`config.mk`:
```
export PLATFORM = asap7
export DESIGN_NAME = param_div_unit
export DESIGN_NICKNAME = d
export VERILOG_FILES = /design/src/rtl/param_div_unit.sv
export SDC_FILE = /design/constraint.sdc
export NUM_CORES = 1
export LEC_CHECK = 0
export BUFFER_PORTS_ARGS = -buffer_cell BUFx4_ASAP7_75t_R
export CORE_MARGIN = 1.5
export CORE_UTILIZATION = 65
export CORNER = BC
export DETAILED_ROUTE_END_ITERATION = 8
export PLACE_DENSITY_LB_ADDON = 0.2
export SLEW_MARGIN = 20
export SYNTH_ARGS = -nofsm -noshare
export SYNTH_HDL_FRONTEND = slang
export SYNTH_SLANG_ARGS = --single-unit
```
`constraint.sdc`:
```
# times in ps, capacitances in fF
create_clock -name clk -period 990 [get_ports clk]
set_input_delay 148.5 -clock clk [delete_from_list [all_inputs] [get_ports clk]]
set_output_delay 148.5 -clock clk [all_outputs]
set_load 1 [all_outputs]
```
`src/rtl/param_div_unit.sv`:
```
// param_div_unit: queued iterative integer divider for DIV/DIVU/REM/REMU with in-order writeback.
// Optional macro DIV_RESULT_REUSE_EN lets a repeat op on the same operands reuse the previous result.
module param_div_unit #(
    parameter int DATA_WIDTH = 32,
    parameter int FIFO_DEPTH = 2,
    parameter int ID_WIDTH   = 3
) (
    input  logic                  clk,
    input  logic                  rst_n,
    input  logic                  issue_valid,
    output logic                  issue_ready,
    input  logic [2:0]            issue_fn3,
    input  logic [DATA_WIDTH-1:0] issue_rs1,
    input  logic [DATA_WIDTH-1:0] issue_rs2,
    input  logic [4:0]            issue_rs1_addr,
    input  logic [4:0]            issue_rs2_addr,
    input  logic [4:0]            issue_rd_addr,
    input  logic [ID_WIDTH-1:0]   issue_id,
    input  logic                  rf_write_valid,
    input  logic [4:0]            rf_write_addr,
    input  logic                  flush,
    output logic                  wb_done,
    input  logic                  wb_ack,
    output logic [DATA_WIDTH-1:0] wb_rd,
    output logic [ID_WIDTH-1:0]   wb_id
);
    localparam int W  = DATA_WIDTH;
    localparam int CW = $clog2(W) + 1;
    localparam int PW = (FIFO_DEPTH > 1) ? $clog2(FIFO_DEPTH) : 1;
    localparam int NW = $clog2(FIFO_DEPTH + 1);

    typedef struct packed {
        logic [W-1:0]        mag_a;
        logic [W-1:0]        mag_b;
        logic [CW-1:0]       clz_a;
        logic [CW-1:0]       clz_b;
        logic                div_zero;
        logic                rem_op;
        logic                neg_res;
        logic                reuse;
        logic [ID_WIDTH-1:0] id;
    } entry_t;

    typedef enum logic {S_IDLE, S_RUN} state_e;

    function automatic logic [CW-1:0] clz(input logic [W-1:0] v);
        logic [CW-1:0] n;
        n = CW'(W);
        for (int i = 0; i < W; i++)
            if (v[i]) n = CW'(W - 1 - i);
        return n;
    endfunction

    function automatic logic [W-1:0] neg_if(input logic [W-1:0] v, input logic en);
        return en ? (~v + W'(1)) : v;
    endfunction

    function automatic logic [PW-1:0] ptr_inc(input logic [PW-1:0] p);
        return (p == PW'(FIFO_DEPTH - 1)) ? '0 : p + PW'(1);
    endfunction

    // control state
    state_e              state_q, state_d;
    logic                busy_q, busy_d;
    logic                wb_done_q, wb_done_d;
    logic [W-1:0]        wb_rd_q, wb_rd_d;
    logic [ID_WIDTH-1:0] wb_id_q, wb_id_d;
    logic [PW-1:0]       wr_ptr_q, wr_ptr_d, rd_ptr_q, rd_ptr_d;
    logic [NW-1:0]       fill_q, fill_d;

    // datapath state
    entry_t              fifo_q [FIFO_DEPTH];
    logic [W-1:0]        rem_q, rem_d, quo_q, quo_d, dvs_q, dvs_d;
    logic [CW-1:0]       itr_q, itr_d;
    logic                cur_rem_q, cur_rem_d, cur_neg_q, cur_neg_d;
    logic [ID_WIDTH-1:0] cur_id_q, cur_id_d;

    logic                push, pop, sgn_in, reuse_hit;
    logic                start_run, done_now, core_step, core_last, ge;
    entry_t              in_e, head;
    logic [CW-1:0]       head_n;
    logic [W-1:0]        res;
    logic                unused_fn3_bit;

    assign unused_fn3_bit = issue_fn3[2];
    assign issue_ready    = (fill_q != NW'(FIFO_DEPTH));
    assign push           = issue_valid & issue_ready & ~flush;
    assign sgn_in         = ~issue_fn3[0];
    assign head           = fifo_q[rd_ptr_q];
    assign pop            = (fill_q != '0) & (~busy_q | (wb_ack & wb_done_q)) & ~flush;

`ifdef DIV_RESULT_REUSE_EN
    logic [4:0] last_rs1_q, last_rs1_d, last_rs2_q, last_rs2_d;
    logic       last_sgn_q, last_sgn_d, reuse_vld_q, reuse_vld_d;

    assign reuse_hit = reuse_vld_q && (issue_rs1_addr == last_rs1_q) &&
                       (issue_rs2_addr == last_rs2_q) && (sgn_in == last_sgn_q);

    always_comb begin
        last_rs1_d  = last_rs1_q;
        last_rs2_d  = last_rs2_q;
        last_sgn_d  = last_sgn_q;
        reuse_vld_d = reuse_vld_q;
        if (push) begin
            last_rs1_d  = issue_rs1_addr;
            last_rs2_d  = issue_rs2_addr;
            last_sgn_d  = sgn_in;
            reuse_vld_d = (issue_rd_addr != issue_rs1_addr) && (issue_rd_addr != issue_rs2_addr);
        end
        // any overwrite of a recorded source invalidates the retained result
        if (rf_write_valid && (rf_write_addr != 5'd0) &&
            ((rf_write_addr == last_rs1_d) || (rf_write_addr == last_rs2_d)))
            reuse_vld_d = 1'b0;
        if (flush)
            reuse_vld_d = 1'b0;
    end

    always_ff @(posedge clk) begin
        if (!rst_n) begin
            last_rs1_q  <= '0;
            last_rs2_q  <= '0;
            last_sgn_q  <= 1'b0;
            reuse_vld_q <= 1'b0;
        end else begin
            last_rs1_q  <= last_rs1_d;
            last_rs2_q  <= last_rs2_d;
            last_sgn_q  <= last_sgn_d;
            reuse_vld_q <= reuse_vld_d;
        end
    end
`else
    logic unused_reuse_inputs;
    assign unused_reuse_inputs = ^{rf_write_valid, rf_write_addr, issue_rs1_addr,
                                   issue_rs2_addr, issue_rd_addr};
    assign reuse_hit = 1'b0;
`endif

    // issue decode: magnitudes, leading zeros and result sign
    always_comb begin
        logic a_neg, b_neg, b_zero;
        a_neg         = sgn_in & issue_rs1[W-1];
        b_neg         = sgn_in & issue_rs2[W-1];
        b_zero        = (issue_rs2 == '0);
        in_e          = '0;
        in_e.mag_a    = neg_if(issue_rs1, a_neg);
        in_e.mag_b    = neg_if(issue_rs2, b_neg);
        in_e.clz_a    = clz(in_e.mag_a);
        in_e.clz_b    = clz(in_e.mag_b);
        in_e.div_zero = b_zero;
        in_e.rem_op   = issue_fn3[1];
        in_e.neg_res  = issue_fn3[1] ? a_neg : ((a_neg ^ b_neg) & ~b_zero);
        in_e.reuse    = reuse_hit;
        in_e.id       = issue_id;
    end

    always_comb begin
        head_n = '0;
        if (!head.div_zero && (head.clz_b >= head.clz_a))
            head_n = head.clz_b - head.clz_a + CW'(1);
    end

    assign start_run = pop & ~head.reuse & (head_n != '0);

    always_comb begin
        state_d = state_q;
        case (state_q)
            S_IDLE:  if (start_run) state_d = S_RUN;
            S_RUN:   if (itr_q == CW'(1)) state_d = S_IDLE;
            default: state_d = S_IDLE;
        endcase
        if (flush)
            state_d = S_IDLE;
    end

    always_comb begin
        core_step = (state_q == S_RUN);
        core_last = core_step && (itr_q == CW'(1));
    end

    // core datapath: load on pop, one restoring step per RUN cycle
    always_comb begin
        ge        = (rem_q >= dvs_q);
        rem_d     = rem_q;
        quo_d     = quo_q;
        dvs_d     = dvs_q;
        itr_d     = itr_q;
        cur_rem_d = cur_rem_q;
        cur_neg_d = cur_neg_q;
        cur_id_d  = cur_id_q;
        if (pop) begin
            cur_rem_d = head.rem_op;
            cur_neg_d = head.neg_res;
            cur_id_d  = head.id;
            if (!head.reuse) begin
                rem_d = head.mag_a;
                quo_d = head.div_zero ? '1 : '0;
                dvs_d = head.mag_b << (head.clz_b - head.clz_a);
                itr_d = head_n;
            end
        end else if (core_step) begin
            rem_d = ge ? (rem_q - dvs_q) : rem_q;
            quo_d = {quo_q[W-2:0], ge};
            dvs_d = dvs_q >> 1;
            itr_d = itr_q - CW'(1);
        end
    end

    assign done_now = ~flush & ((pop & (head.reuse | (head_n == '0))) | core_last);
    assign res      = neg_if(cur_rem_d ? rem_d : quo_d, cur_neg_d);

    always_comb begin
        wb_done_d = wb_done_q;
        busy_d    = busy_q;
        wb_rd_d   = wb_rd_q;
        wb_id_d   = wb_id_q;
        wr_ptr_d  = wr_ptr_q;
        rd_ptr_d  = rd_ptr_q;
        fill_d    = fill_q;
        if (wb_ack && wb_done_q) begin
            wb_done_d = 1'b0;
            busy_d    = 1'b0;
        end
        if (pop)
            busy_d = 1'b1;
        if (done_now) begin
            wb_done_d = 1'b1;
            wb_rd_d   = res;
            wb_id_d   = cur_id_d;
        end
        if (push)
            wr_ptr_d = ptr_inc(wr_ptr_q);
        if (pop)
            rd_ptr_d = ptr_inc(rd_ptr_q);
        if (push && !pop)
            fill_d = fill_q + NW'(1);
        else if (pop && !push)
            fill_d = fill_q - NW'(1);
        if (flush) begin
            wb_done_d = 1'b0;
            busy_d    = 1'b0;
            wr_ptr_d  = '0;
            rd_ptr_d  = '0;
            fill_d    = '0;
        end
    end

    always_ff @(posedge clk) begin
        if (!rst_n) begin
            state_q   <= S_IDLE;
            busy_q    <= 1'b0;
            wb_done_q <= 1'b0;
            wb_rd_q   <= '0;
            wb_id_q   <= '0;
            wr_ptr_q  <= '0;
            rd_ptr_q  <= '0;
            fill_q    <= '0;
        end else begin
            state_q   <= state_d;
            busy_q    <= busy_d;
            wb_done_q <= wb_done_d;
            wb_rd_q   <= wb_rd_d;
            wb_id_q   <= wb_id_d;
            wr_ptr_q  <= wr_ptr_d;
            rd_ptr_q  <= rd_ptr_d;
            fill_q    <= fill_d;
        end
    end

    always_ff @(posedge clk) begin
        if (push)
            fifo_q[wr_ptr_q] <= in_e;
        rem_q     <= rem_d;
        quo_q     <= quo_d;
        dvs_q     <= dvs_d;
        itr_q     <= itr_d;
        cur_rem_q <= cur_rem_d;
        cur_neg_q <= cur_neg_d;
        cur_id_q  <= cur_id_d;
    end

    assign wb_done = wb_done_q;
    assign wb_rd   = wb_rd_q;
    assign wb_id   = wb_id_q;

endmodule

```
==> results of run 1 <==
report_power, final:
part / switching [W] / internal (W) / total [W]
registers: 0.000148 / 0.000679 / 0.000827
clock network: 0.000179 / 0.000179 / 0.000358
logic: 0.000800 / 0.000943 / 0.00174
total: 0.00113 / 0.00180 / 0.00293
cell usage after synthesis, types with 2 or more instances:
cell	n
AO221x1	13
AND3x2	2
AOI221x1	7
OA21x2	250
XOR2x2	40
AND5x1	3
BUFx6f	5
FAx1	2
OR2x2	128
OAI21x1	53
AO31x2	3
NOR2x1	70
BUFx2	176
AND5x2	2
AND4x1	17
AO32x1	15
AO22x1	14
OA22x2	15
AOI21x1	101
OA211x2	101
NAND3x1	5
INVx2	2
AOI22x1	17
BUFx3	9
OR3x1	111
OA31x2	13
NOR3x1	4
OAI22x1	10
XNOR2x1	6
DFFHQNx1	312
MAJx2	14
AND2x2	262
AO211x2	9
INVx1	189
OR5x1	16
XNOR2x2	127
AND3x1	106
AOI211x1	14
OR4x1	18
NAND2x1	219
AO21x1	313
layer usage:
metal	share of wire [%]	global-route usage (%)	up-vias
M1	-	-	9532
M4	11	2.505	134
M5	1.7	1.638	0
M3	50	26.53	1473
M6	0	0	0
M2	38	29.93	13410
M7	0	0	-
kinds of logic (layout without fill, tap and decap cells):
| group | count (synthesis) | count (layout) | share of synthesized area [%] |
|---|---|---|---|
| compound gates | 953 | 953 | 31.20 |
| xor+xnor | 173 | 173 | 8.304 |
| fa+ha+maj | 16 | 16 | 0.6699 |
| buf+inv | 382 | 350 | 6.816 |
| flops | 312 | 312 | 27.14 |
| simple gates | 965 | 965 | 25.86 |
cell usage in the layout (no fill, tap or decap), drive strengths merged, types with 16 or more instances in the layout:
cell    instances
NOR2           71
INV           195
XNOR2         133
DFFHQN        312
AND2          263
AOI22          17
AO21          314
OR4            18
OR3           111
XOR2           40
BUF           154
AOI21         101
OR5            16
AND3          108
AND4           17
OA211         101
OA21          250
OR2           128
OAI21          53
NAND2         219
area by class of cell:
cell class              instances  area (µm²)
repair buffers                127       12.77
clock buffers                  27       6.284
clock inverters                 5      0.8311
fillers                      2702       162.7
multi-input cells            2107       221.4
inverters                     191       8.413
flip-flops and latches        312       90.99
well taps                     166       4.841
worst register-to-register path, stage delays in order, from the launching register on:
cell	delay, ps
DFFHQNx2	104
BUFx3	71
OR3x1	33
NAND2x1	15
FAx1	37
BUFx3	32
INVx1	97
OA211x2	64
AO21x1	16
OR2x2	16
OA211x2	26
AO21x1	17
AND2x2	14
AO21x1	17
OA21x2	18
AOI21x1	9
flip-flops by register name (all words and copies together), names as in the netlist, named ones only:
name / cells
wb_done: 1
wr_ptr_q: 1
rem_q: 32
rd_ptr_q: 1
cur_neg_q: 1
cur_rem_q: 1
wb_rd: 32
wb_id: 3
core_step: 1
fifo_q: 162
itr_q: 6
fill_q: 2
dvs_q: 32
quo_q: 32
busy_q: 1
cur_id_q: 3
how the worst max path moves through the flow:
stage	startpoint	end	slack (ps)	cells after the start
floorplan	issue_rs1[3]	fifo_q[0][15]$_DFFE_PP_	466	14
global placement	flush	wb_rd[30]$_SDFFE_PN0P_	334	15
detailed placement	flush	wb_rd[30]$_SDFFE_PN0P_	328	15
CTS	flop	dvs_q[30]$_DFFE_PP_	406	15
global route	flop	dvs_q[30]$_DFFE_PP_	376	15
finish	flush	wb_rd[30]$_SDFFE_PN0P_	388	15
through the flow:
step                      power, W  utilization, %  hold slack, ps  instance area (µm²)
final                     0.002928           67.99           36.30                345.6
after global routing      0.003006           67.99           37.79                345.6
after floorplan           0.002424               -           34.70                335.2
after CTS                 0.002914           67.99           36.26                345.6
after global placement    0.002547           66.59           35.48                338.5
after detailed placement  0.002566           66.59           36.08                338.5
==> summary.md, run 1 <==
| Metric | Value |
|---|---|
| Yosys top cell area share | `27.14%` |
| Skew final | `9.240 ps` |
| CP peak stage delay | `47 ps` |
| Post-synthesis sequential area ratio | `27.14%` |
| Yosys warning total | `1` |
| Kind of critical path | `in -> reg` |
| Main synth FF type | `DFFHQNx1` |
| First drt pass iteration count | `4` |
| Initial Util | `65.95%` |
| Placement Setup Slack | `328.0 ps` |
| First-pass GRT wire length | `11170 µm` |
| CTS tree | `done` |
| DIE HEIGHT | `25.71 µm` |
| Critical Path Source Type | `input pin` |
| DRT iter0 DRCs | `712` |
| CTS H-tree lvls | `1` |
| M3 Wirelength | `3587 µm` |
| Synth Instances | `2801` |
| RSZ-0062 raised after global routing | `no` |
| Final Cycle Share | `60.80%` |
| ANT cells | `0` |
| Final setup violation count | `0` |
| Final slew viol count | `0` |
| Worst R2R End | `dvs_q[30]$_DFFE_PP_` |
| Routed length on M4 | `757 µm` |
| Total of max-cap violations | `0` |
| Maximum root-to-sink buffer count | `3` |
| Setup TNS | `0 ps` |
| Area Overhead vs Synth | `3.101%` |
| Chip width | `25.71 µm` |
| Post-Layout Cell Count | `2935` |
| Synth cell types | `49` |
| Core area | `508.3 µm²` |
| Die ar. | `660.9 µm²` |
| Drt wl/cell | `2.440 µm` |
| Total CTS buffers | `18` |
| Cell taking the most area after synthesis | `DFFHQNx1` |
| Critical Path RT | `1055 ps` |
| Post-CTS sizing | `0` |
| Min-Delay Path Class | `reg -> reg` |
| Power per standard cell area | `8473 nW/µm²` |
| Crit end category | `flop` |
| # nets final | `2855` |
| Slew HR | `22.30%` |
| R2R cell count | `15` |
| Largest cells by area after synthesis | `DFFHQNx1, AO21x1, OA21x2, AND2x2, XNOR2x2` |
| GRT Util Overall | `12.55%` |
| Static leakage | `240.5 nW` |
| Maximum vdd drop | `2561 µV` |
| Peak Freq | `1.661 GHz` |
| Root Buffer | `BUFx8` |
| Delay-heaviest family, CP | `simple AND/OR/NAND/NOR gates` |
| Arr. time, crit path | `667 ps` |
| Vias in the first global route | `21830` |
| GRT Residual Overflow | `0` |
| Hold depth | `1` |
| Mean post-synth cell area | `0.1197 µm²` |
| CP bufs+invs | `4` |
| Status | `finished, final reports clean` |
| Largest net degree at the start of global routing | `68` |
| Post-synth ARST share | `0%` |
| # Post-CTS Setup Buffers | `0` |
| Clock sinks | `312` |
| Hold_sp | `fifo_q[0][54]$_DFFE_PP_` |
| Worst-skew pair later-pin latency | `72 ps` |
| Cts hold-fix bufs | `0` |
| Fraction of layout cells with a size suffix above 1 | `41.17%` |
| Synth Net Count | `2899` |
| Critical-path top delay cell | `OR5x1` |
| Vias per cell | `8.365` |
| Max FO, Critical Path | `38` |
| Yosys reg bits | `312` |
| Worst R2R Setup Slack | `389 ps` |
| Ports | `133` |
| Placed cells | `2903` |
| Via count | `24550` |
| Tmin final | `601.9 ps` |
| Port Buf Inserts | `110` |
| Mapped cell area | `335.2 µm²` |
| Worst-Margin Slew | `248.6 ps` |
| M2 WL | `2689 µm` |
| Routed WL | `7160 µm` |
| Clock-pin slew on the worst setup and hold paths | `15 ps` |
| DRC | `0` |
| WHS Endpoint | `fifo_q[0][54]$_DFFE_PP_` |
| DP HPWL | `5417 µm` |
| Crit-path cells | `BUFx4 > NOR2x1 > NAND2x2 > AND2x2 > NOR2x1 > BUFx3 > INVx1 > BUFx3 > OA22x2 > AO22x1 > OR5x1 > OR5x1 > OA31x2 > OA211x2 > AO221x2` |
| Routed Antenna Nets | `0` |
| Worst setup margin | `388.1 ps` |
| Core Rows | `83` |
| Final GP Congestion | `0.6011` |
| Final hold violations | `0` |
No activity file was read; power rests on OpenSTA's default activity.
==> run 2, diff against run 1 <==
CORE_UTILIZATION = 56   (was 65)
clock period = 505 ps   (was 990 ps; I/O delays follow)
==> summary.md, run 2 (synthesis results as in run 1) <==
| Metric | Value |
|---|---|
| Crit end category | `flop` |
| Most flops, register | `fifo_q` |
| DRC | `0` |
| Fin Hold WS | `24.75 ps` |
| P_int | `0.003591 W` |
| GRT Util Overall | `11.33%` |
| Critical Path RT | `574 ps` |
| M3 Wirelength | `3654 µm` |
| Final setup violation count | `0` |
| Max reg flops | `162` |
| Maximum vdd drop | `5684 µV` |
| Setup TNS | `0 ps` |
| Core area | `593.1 µm²` |
| Die ar. | `754.3 µm²` |
| Final Cycle Share | `96.95%` |
| Skew final | `8.234 ps` |
| Area Overhead vs Synth | `4.598%` |
| Vias per cell | `8.198` |
| Max FO, Critical Path | `20` |
| Worst setup margin | `15.39 ps` |
| Cts hold-fix bufs | `0` |
| Critical Path Start | `dvs_q[0]$_DFFE_PP_` |
| Status | `finished, final reports clean` |
| Worst-skew pair later-pin latency | `69 ps` |
| Worst-Margin Slew | `189.1 ps` |
| Slew HR | `40.92%` |
| Total CTS buffers | `19` |
| Initial Util | `56.51%` |
| First drt pass iteration count | `4` |
| Final GP Congestion | `0.6107` |
| Critical Path Source Type | `flop` |
| # Post-CTS Setup Buffers | `0` |
| GRT Max-Usage Layer | `M2` |
| Placement Setup Slack | `14.58 ps` |
| Net Sw Frac | `38.31%` |
| Worst reg2reg startpoint | `dvs_q[0]$_DFFE_PP_` |
| DP HPWL | `5693 µm` |
| Clock sinks | `312` |
| NetSw | `0.002230 W` |
| Peak Freq | `2.042 GHz` |
| Routed Antenna Nets | `0` |
| Commonest cells after routing, fill and taps aside | `AO21x1, DFFHQNx1, AND2x2, OA21x2, NAND2x1` |
| Commonest non-fill, non-tap cell in the layout | `AO21x1` |
| Port Buf Inserts | `110` |
| # nets final | `2894` |
| Chip width | `27.46 µm` |
| Clk network pwr share | `12.8%` |
| Via count | `24500` |
| Routing usage on M3 | `23.51%` |
| Power per standard cell area | `16610 nW/µm²` |
| M2 WL | `2955 µm` |
| Min-Delay Path Class | `in -> reg` |
| Part of the power in registers | `27.4%` |
| Hold_sp | `issue_id[2]` |
| Fraction of layout cells with a size suffix above 1 | `42.01%` |
| Arr. time, crit path | `558 ps` |
| GR M4 Demand/Resource | `2.448%` |
| First-pass GRT wire length | `11460 µm` |
| ANT cells | `0` |
| Total of max-cap violations | `0` |
| Tmin final | `489.6 ps` |
| Root Buffer | `BUFx8` |
| Maximum root-to-sink buffer count | `3` |
| CTS H-tree lvls | `1` |
| DIE HEIGHT | `27.46 µm` |
| CTS tree | `done` |
| Static leakage | `245.9 nW` |
| Placed cells | `2955` |
| Routed length on M4 | `646 µm` |
| GRT M2 Usage | `27.31%` |
| Combinational share of power | `59.9%` |
| GRT Residual Overflow | `0` |
| RSZ-0062 raised after global routing | `no` |
| Kind of critical path | `reg -> reg` |
| Post-CTS sizing | `0` |
| DRT iter0 DRCs | `647` |
| Clock-pin slew on the worst setup and hold paths | `17 ps` |
| Routed WL | `7392 µm` |
| Final slew viol count | `0` |
| Largest net degree at the start of global routing | `79` |
| Vias in the first global route | `22210` |
| Core Rows | `90` |
| Ports | `133` |
| Drt wl/cell | `2.473 µm` |
| Post-Layout Cell Count | `2989` |
| Final hold violations | `0` |
run 2: cell count changes in the layout (fill, tap and decap cells not counted), sizes merged:
| cell | previous run | this run |
|---|---|---|
| BUF | 154 | 194 |
| CKINVDC | 1 | 2 |
| INV | 195 | 194 |
run 2: path summary, 6_finish.rpt:
check,to,slack [ps],cells after the start
max,wb_rd[30]$_SDFFE_PN0P_,15,16
min,fifo_q[1][2]$_DFFE_PP_,25,2
max reg2reg,wb_rd[30]$_SDFFE_PN0P_,15,16
min reg2reg,fifo_q[0][54]$_DFFE_PP_,36,1
run 2: layout make-up:
class	count	area (µm²)
Fill cell	3119	242.5
Sequential cell	312	90.99
Inverter	191	8.413
Clock inverter	5	1.021
Multi-Input combinational cell	2107	221.4
Clock buffer	29	6.911
Timing Repair Buffer	165	16.56
Tap cell	180	5.249
run 2: power by group through the flow:
stage                     Clock (W)  Sequential (W)  Combinational (W)
after CTS                  0.000745         0.00159            0.00347
after floorplan                   0         0.00155            0.00320
after global routing       0.000772         0.00161            0.00361
after detailed placement          0         0.00162            0.00346
after global placement            0         0.00162            0.00343
final                      0.000742         0.00159            0.00349
run 2: worst max-delay path, stage by stage (launching register included):
cell      delay (ps)
DFFHQNx1          48
INVx1             13
AND2x2            19
FAx1              24
MAJx2             28
OA211x2           22
OA21x2            22
NOR2x2            13
OAI21x1           12
AO21x2            39
AOI221x1          33
OA22x2            31
OR3x1             28
OR5x1             50
OA31x2            35
OA211x2           31
AO221x2           25
run 2: per-layer routing:
layer | part of all wire, % | up-vias
M1 | - | 9614
M7 | 0 | -
M6 | 0 | 0
M4 | 8.7 | 136
M3 | 49 | 1198
M2 | 40 | 13560
M5 | 1.8 | 0
run 2: per-stage QoR:
stage                     area, µm²  utilization [%]  power, W
after detailed placement      342.7            57.77  0.005081
after CTS                     350.6            59.11  0.005807
final                         350.6            59.11  0.005822
after global routing          350.6            59.11  0.005986
after floorplan               335.2                -  0.004751
after global placement        342.7            57.77  0.005049
==> run 3, diff against run 2 <==
CORE_UTILIZATION = 63   (was 56)
clock period = 538 ps   (was 505 ps; I/O delays follow)
==> summary.md, run 3 (synthesis results as in run 1) <==
| Metric | Value |
|---|---|
| Routed WL | `7212 µm` |
| Tmin final | `497.9 ps` |
| CP bufs+invs | `0` |
| Ports | `133` |
| Setup TNS | `0 ps` |
| R2R cell count | `13` |
| GRT Util Overall | `12.42%` |
| Power per standard cell area | `15650 nW/µm²` |
| Status | `finished, final reports clean` |
| DIE HEIGHT | `26.07 µm` |
| # Post-CTS Setup Buffers | `0` |
| Critical Path RT | `602 ps` |
| Fraction of layout cells with a size suffix above 1 | `41.63%` |
| Skew final | `8.731 ps` |
| Chip width | `26.07 µm` |
| # nets final | `2877` |
| Max reg flops | `162` |
| Max FO, Critical Path | `22` |
| M3 Wirelength | `3582 µm` |
| CTS H-tree lvls | `1` |
| Final slew viol count | `0` |
| Delay-heaviest family, CP | `simple AND/OR/NAND/NOR gates` |
| Vias per cell | `8.312` |
| GRT Residual Overflow | `0` |
| Worst-Margin Slew | `216.9 ps` |
| Slew HR | `32.22%` |
| Core area | `521.7 µm²` |
| M2 WL | `2728 µm` |
| Die ar. | `679.4 µm²` |
| Post-CTS sizing | `0` |
| First drt pass iteration count | `5` |
| CP peak stage delay | `64 ps` |
| CTS tree | `done` |
| Static leakage | `244.4 nW` |
| Via count | `24600` |
| First-pass GRT wire length | `11210 µm` |
| Routed Antenna Nets | `0` |
| Final GP Congestion | `0.6062` |
| DP HPWL | `5519 µm` |
| Maximum root-to-sink buffer count | `3` |
| DRC | `0` |
| Routed length on M4 | `740 µm` |
| Crit-path cells | `XNOR2x2 > AND3x1 > AND4x1 > AND2x2 > AND3x1 > AO21x2 > AO221x1 > AOI21x1 > OR5x1 > OR5x1 > OA31x2 > OA211x2 > AO221x2` |
| RSZ-0062 raised after global routing | `no` |
| DRT iter0 DRCs | `573` |
| Largest net degree at the start of global routing | `79` |
| Total CTS buffers | `19` |
| Drt wl/cell | `2.437 µm` |
| Hold depth | `2` |
| Port Buf Inserts | `110` |
| Min-Delay Path Class | `in -> reg` |
| Final Cycle Share | `92.55%` |
| Worst-skew pair later-pin latency | `71 ps` |
| ANT cells | `0` |
| Kind of critical path | `reg -> reg` |
| Clock sinks | `312` |
| Cts hold-fix bufs | `0` |
| Critical Path Source Type | `flop` |
| Critical-path top delay cell | `DFFHQNx1` |
| Arr. time, crit path | `562 ps` |
| Root Buffer | `BUFx8` |
| Final hold violations | `0` |
| Fin Hold WS | `30.24 ps` |
| Clock-pin slew on the worst setup and hold paths | `14 ps` |
| Initial Util | `64.24%` |
| Most flops, register | `fifo_q` |
| CP Depth | `13` |
| Vias in the first global route | `22060` |
| # fillers | `2783` |
| Final setup violation count | `0` |
| Commonest non-fill, non-tap cell in the layout | `AO21x1` |
| Core Rows | `84` |
| Commonest cells after routing, fill and taps aside | `AO21x1, DFFHQNx1, AND2x2, OA21x2, NAND2x1` |
| Area Overhead vs Synth | `4.010%` |
| Maximum vdd drop | `5680 µV` |
| Total of max-cap violations | `0` |
| Crit end category | `flop` |
| Peak Freq | `2.008 GHz` |
==> run 3: cell count changes in the layout (fill, tap and decap cells not counted), sizes merged <==
cell,previous run,this run
CKINVDC,2,1
BUF,194,172
INV,194,199
==> run 3: area by class of cell <==
class                           count  area [µm²]  share of cell area [%]
Clock buffer                       24       6.663                   1.911
Timing Repair Buffer              148       15.02                   4.308
Tap cell                          168       4.899                   1.405
Inverter                          191       8.413                   2.413
Clock inverter                      9       1.196                  0.3429
Multi-Input combinational cell   2107       221.4                   63.52
Sequential cell                   312       90.99                   26.10
==> run 3: power by group <==
part | internal, W | switching (W) | total, W
combinational | 0.00175 | 0.00149 | 0.00323
clock | 0.000365 | 0.000343 | 0.000708
sequential | 0.00125 | 0.000266 | 0.00152
total | 0.00336 | 0.00209 | 0.00546
==> run 3: per-stage QoR <==
stage	cell area [µm²]	total power, W	std cells	setup WS (ps)	util, %
final	348.6	0.005457	2959	40.05	66.82
after global routing	348.6	0.005610	2959	29.21	66.82
after CTS	348.6	0.005437	2959	50.11	66.82
after detailed placement	340.8	0.004746	2926	8.829	65.31
after global placement	340.8	0.004710	2926	17.47	65.31
after floorplan	335.2	0.004460	2801	81.95	-
==> run 3: final timing paths <==
kind / startpoint / slack, ps / to
min reg2reg: fifo_q[0][54]$_DFFE_PP_ / 36 / fifo_q[0][54]$_DFFE_PP_
min: issue_id[2] / 30 / fifo_q[1][2]$_DFFE_PP_
max reg2reg: dvs_q[25]$_DFFE_PP_ / 40 / wb_rd[30]$_SDFFE_PN0P_
max: dvs_q[25]$_DFFE_PP_ / 40 / wb_rd[30]$_SDFFE_PN0P_
==> run 3: routing by layer <==
metal | vias up | part of all wire, % | GRT usage, %
M2 | 13530 | 38 | 29.59
M7 | - | 0 | 0
M6 | 0 | 0 | 0
M4 | 141 | 10 | 2.832
M1 | 9579 | - | -
M3 | 1346 | 50 | 25.72
M5 | 0 | 2.2 | 1.932
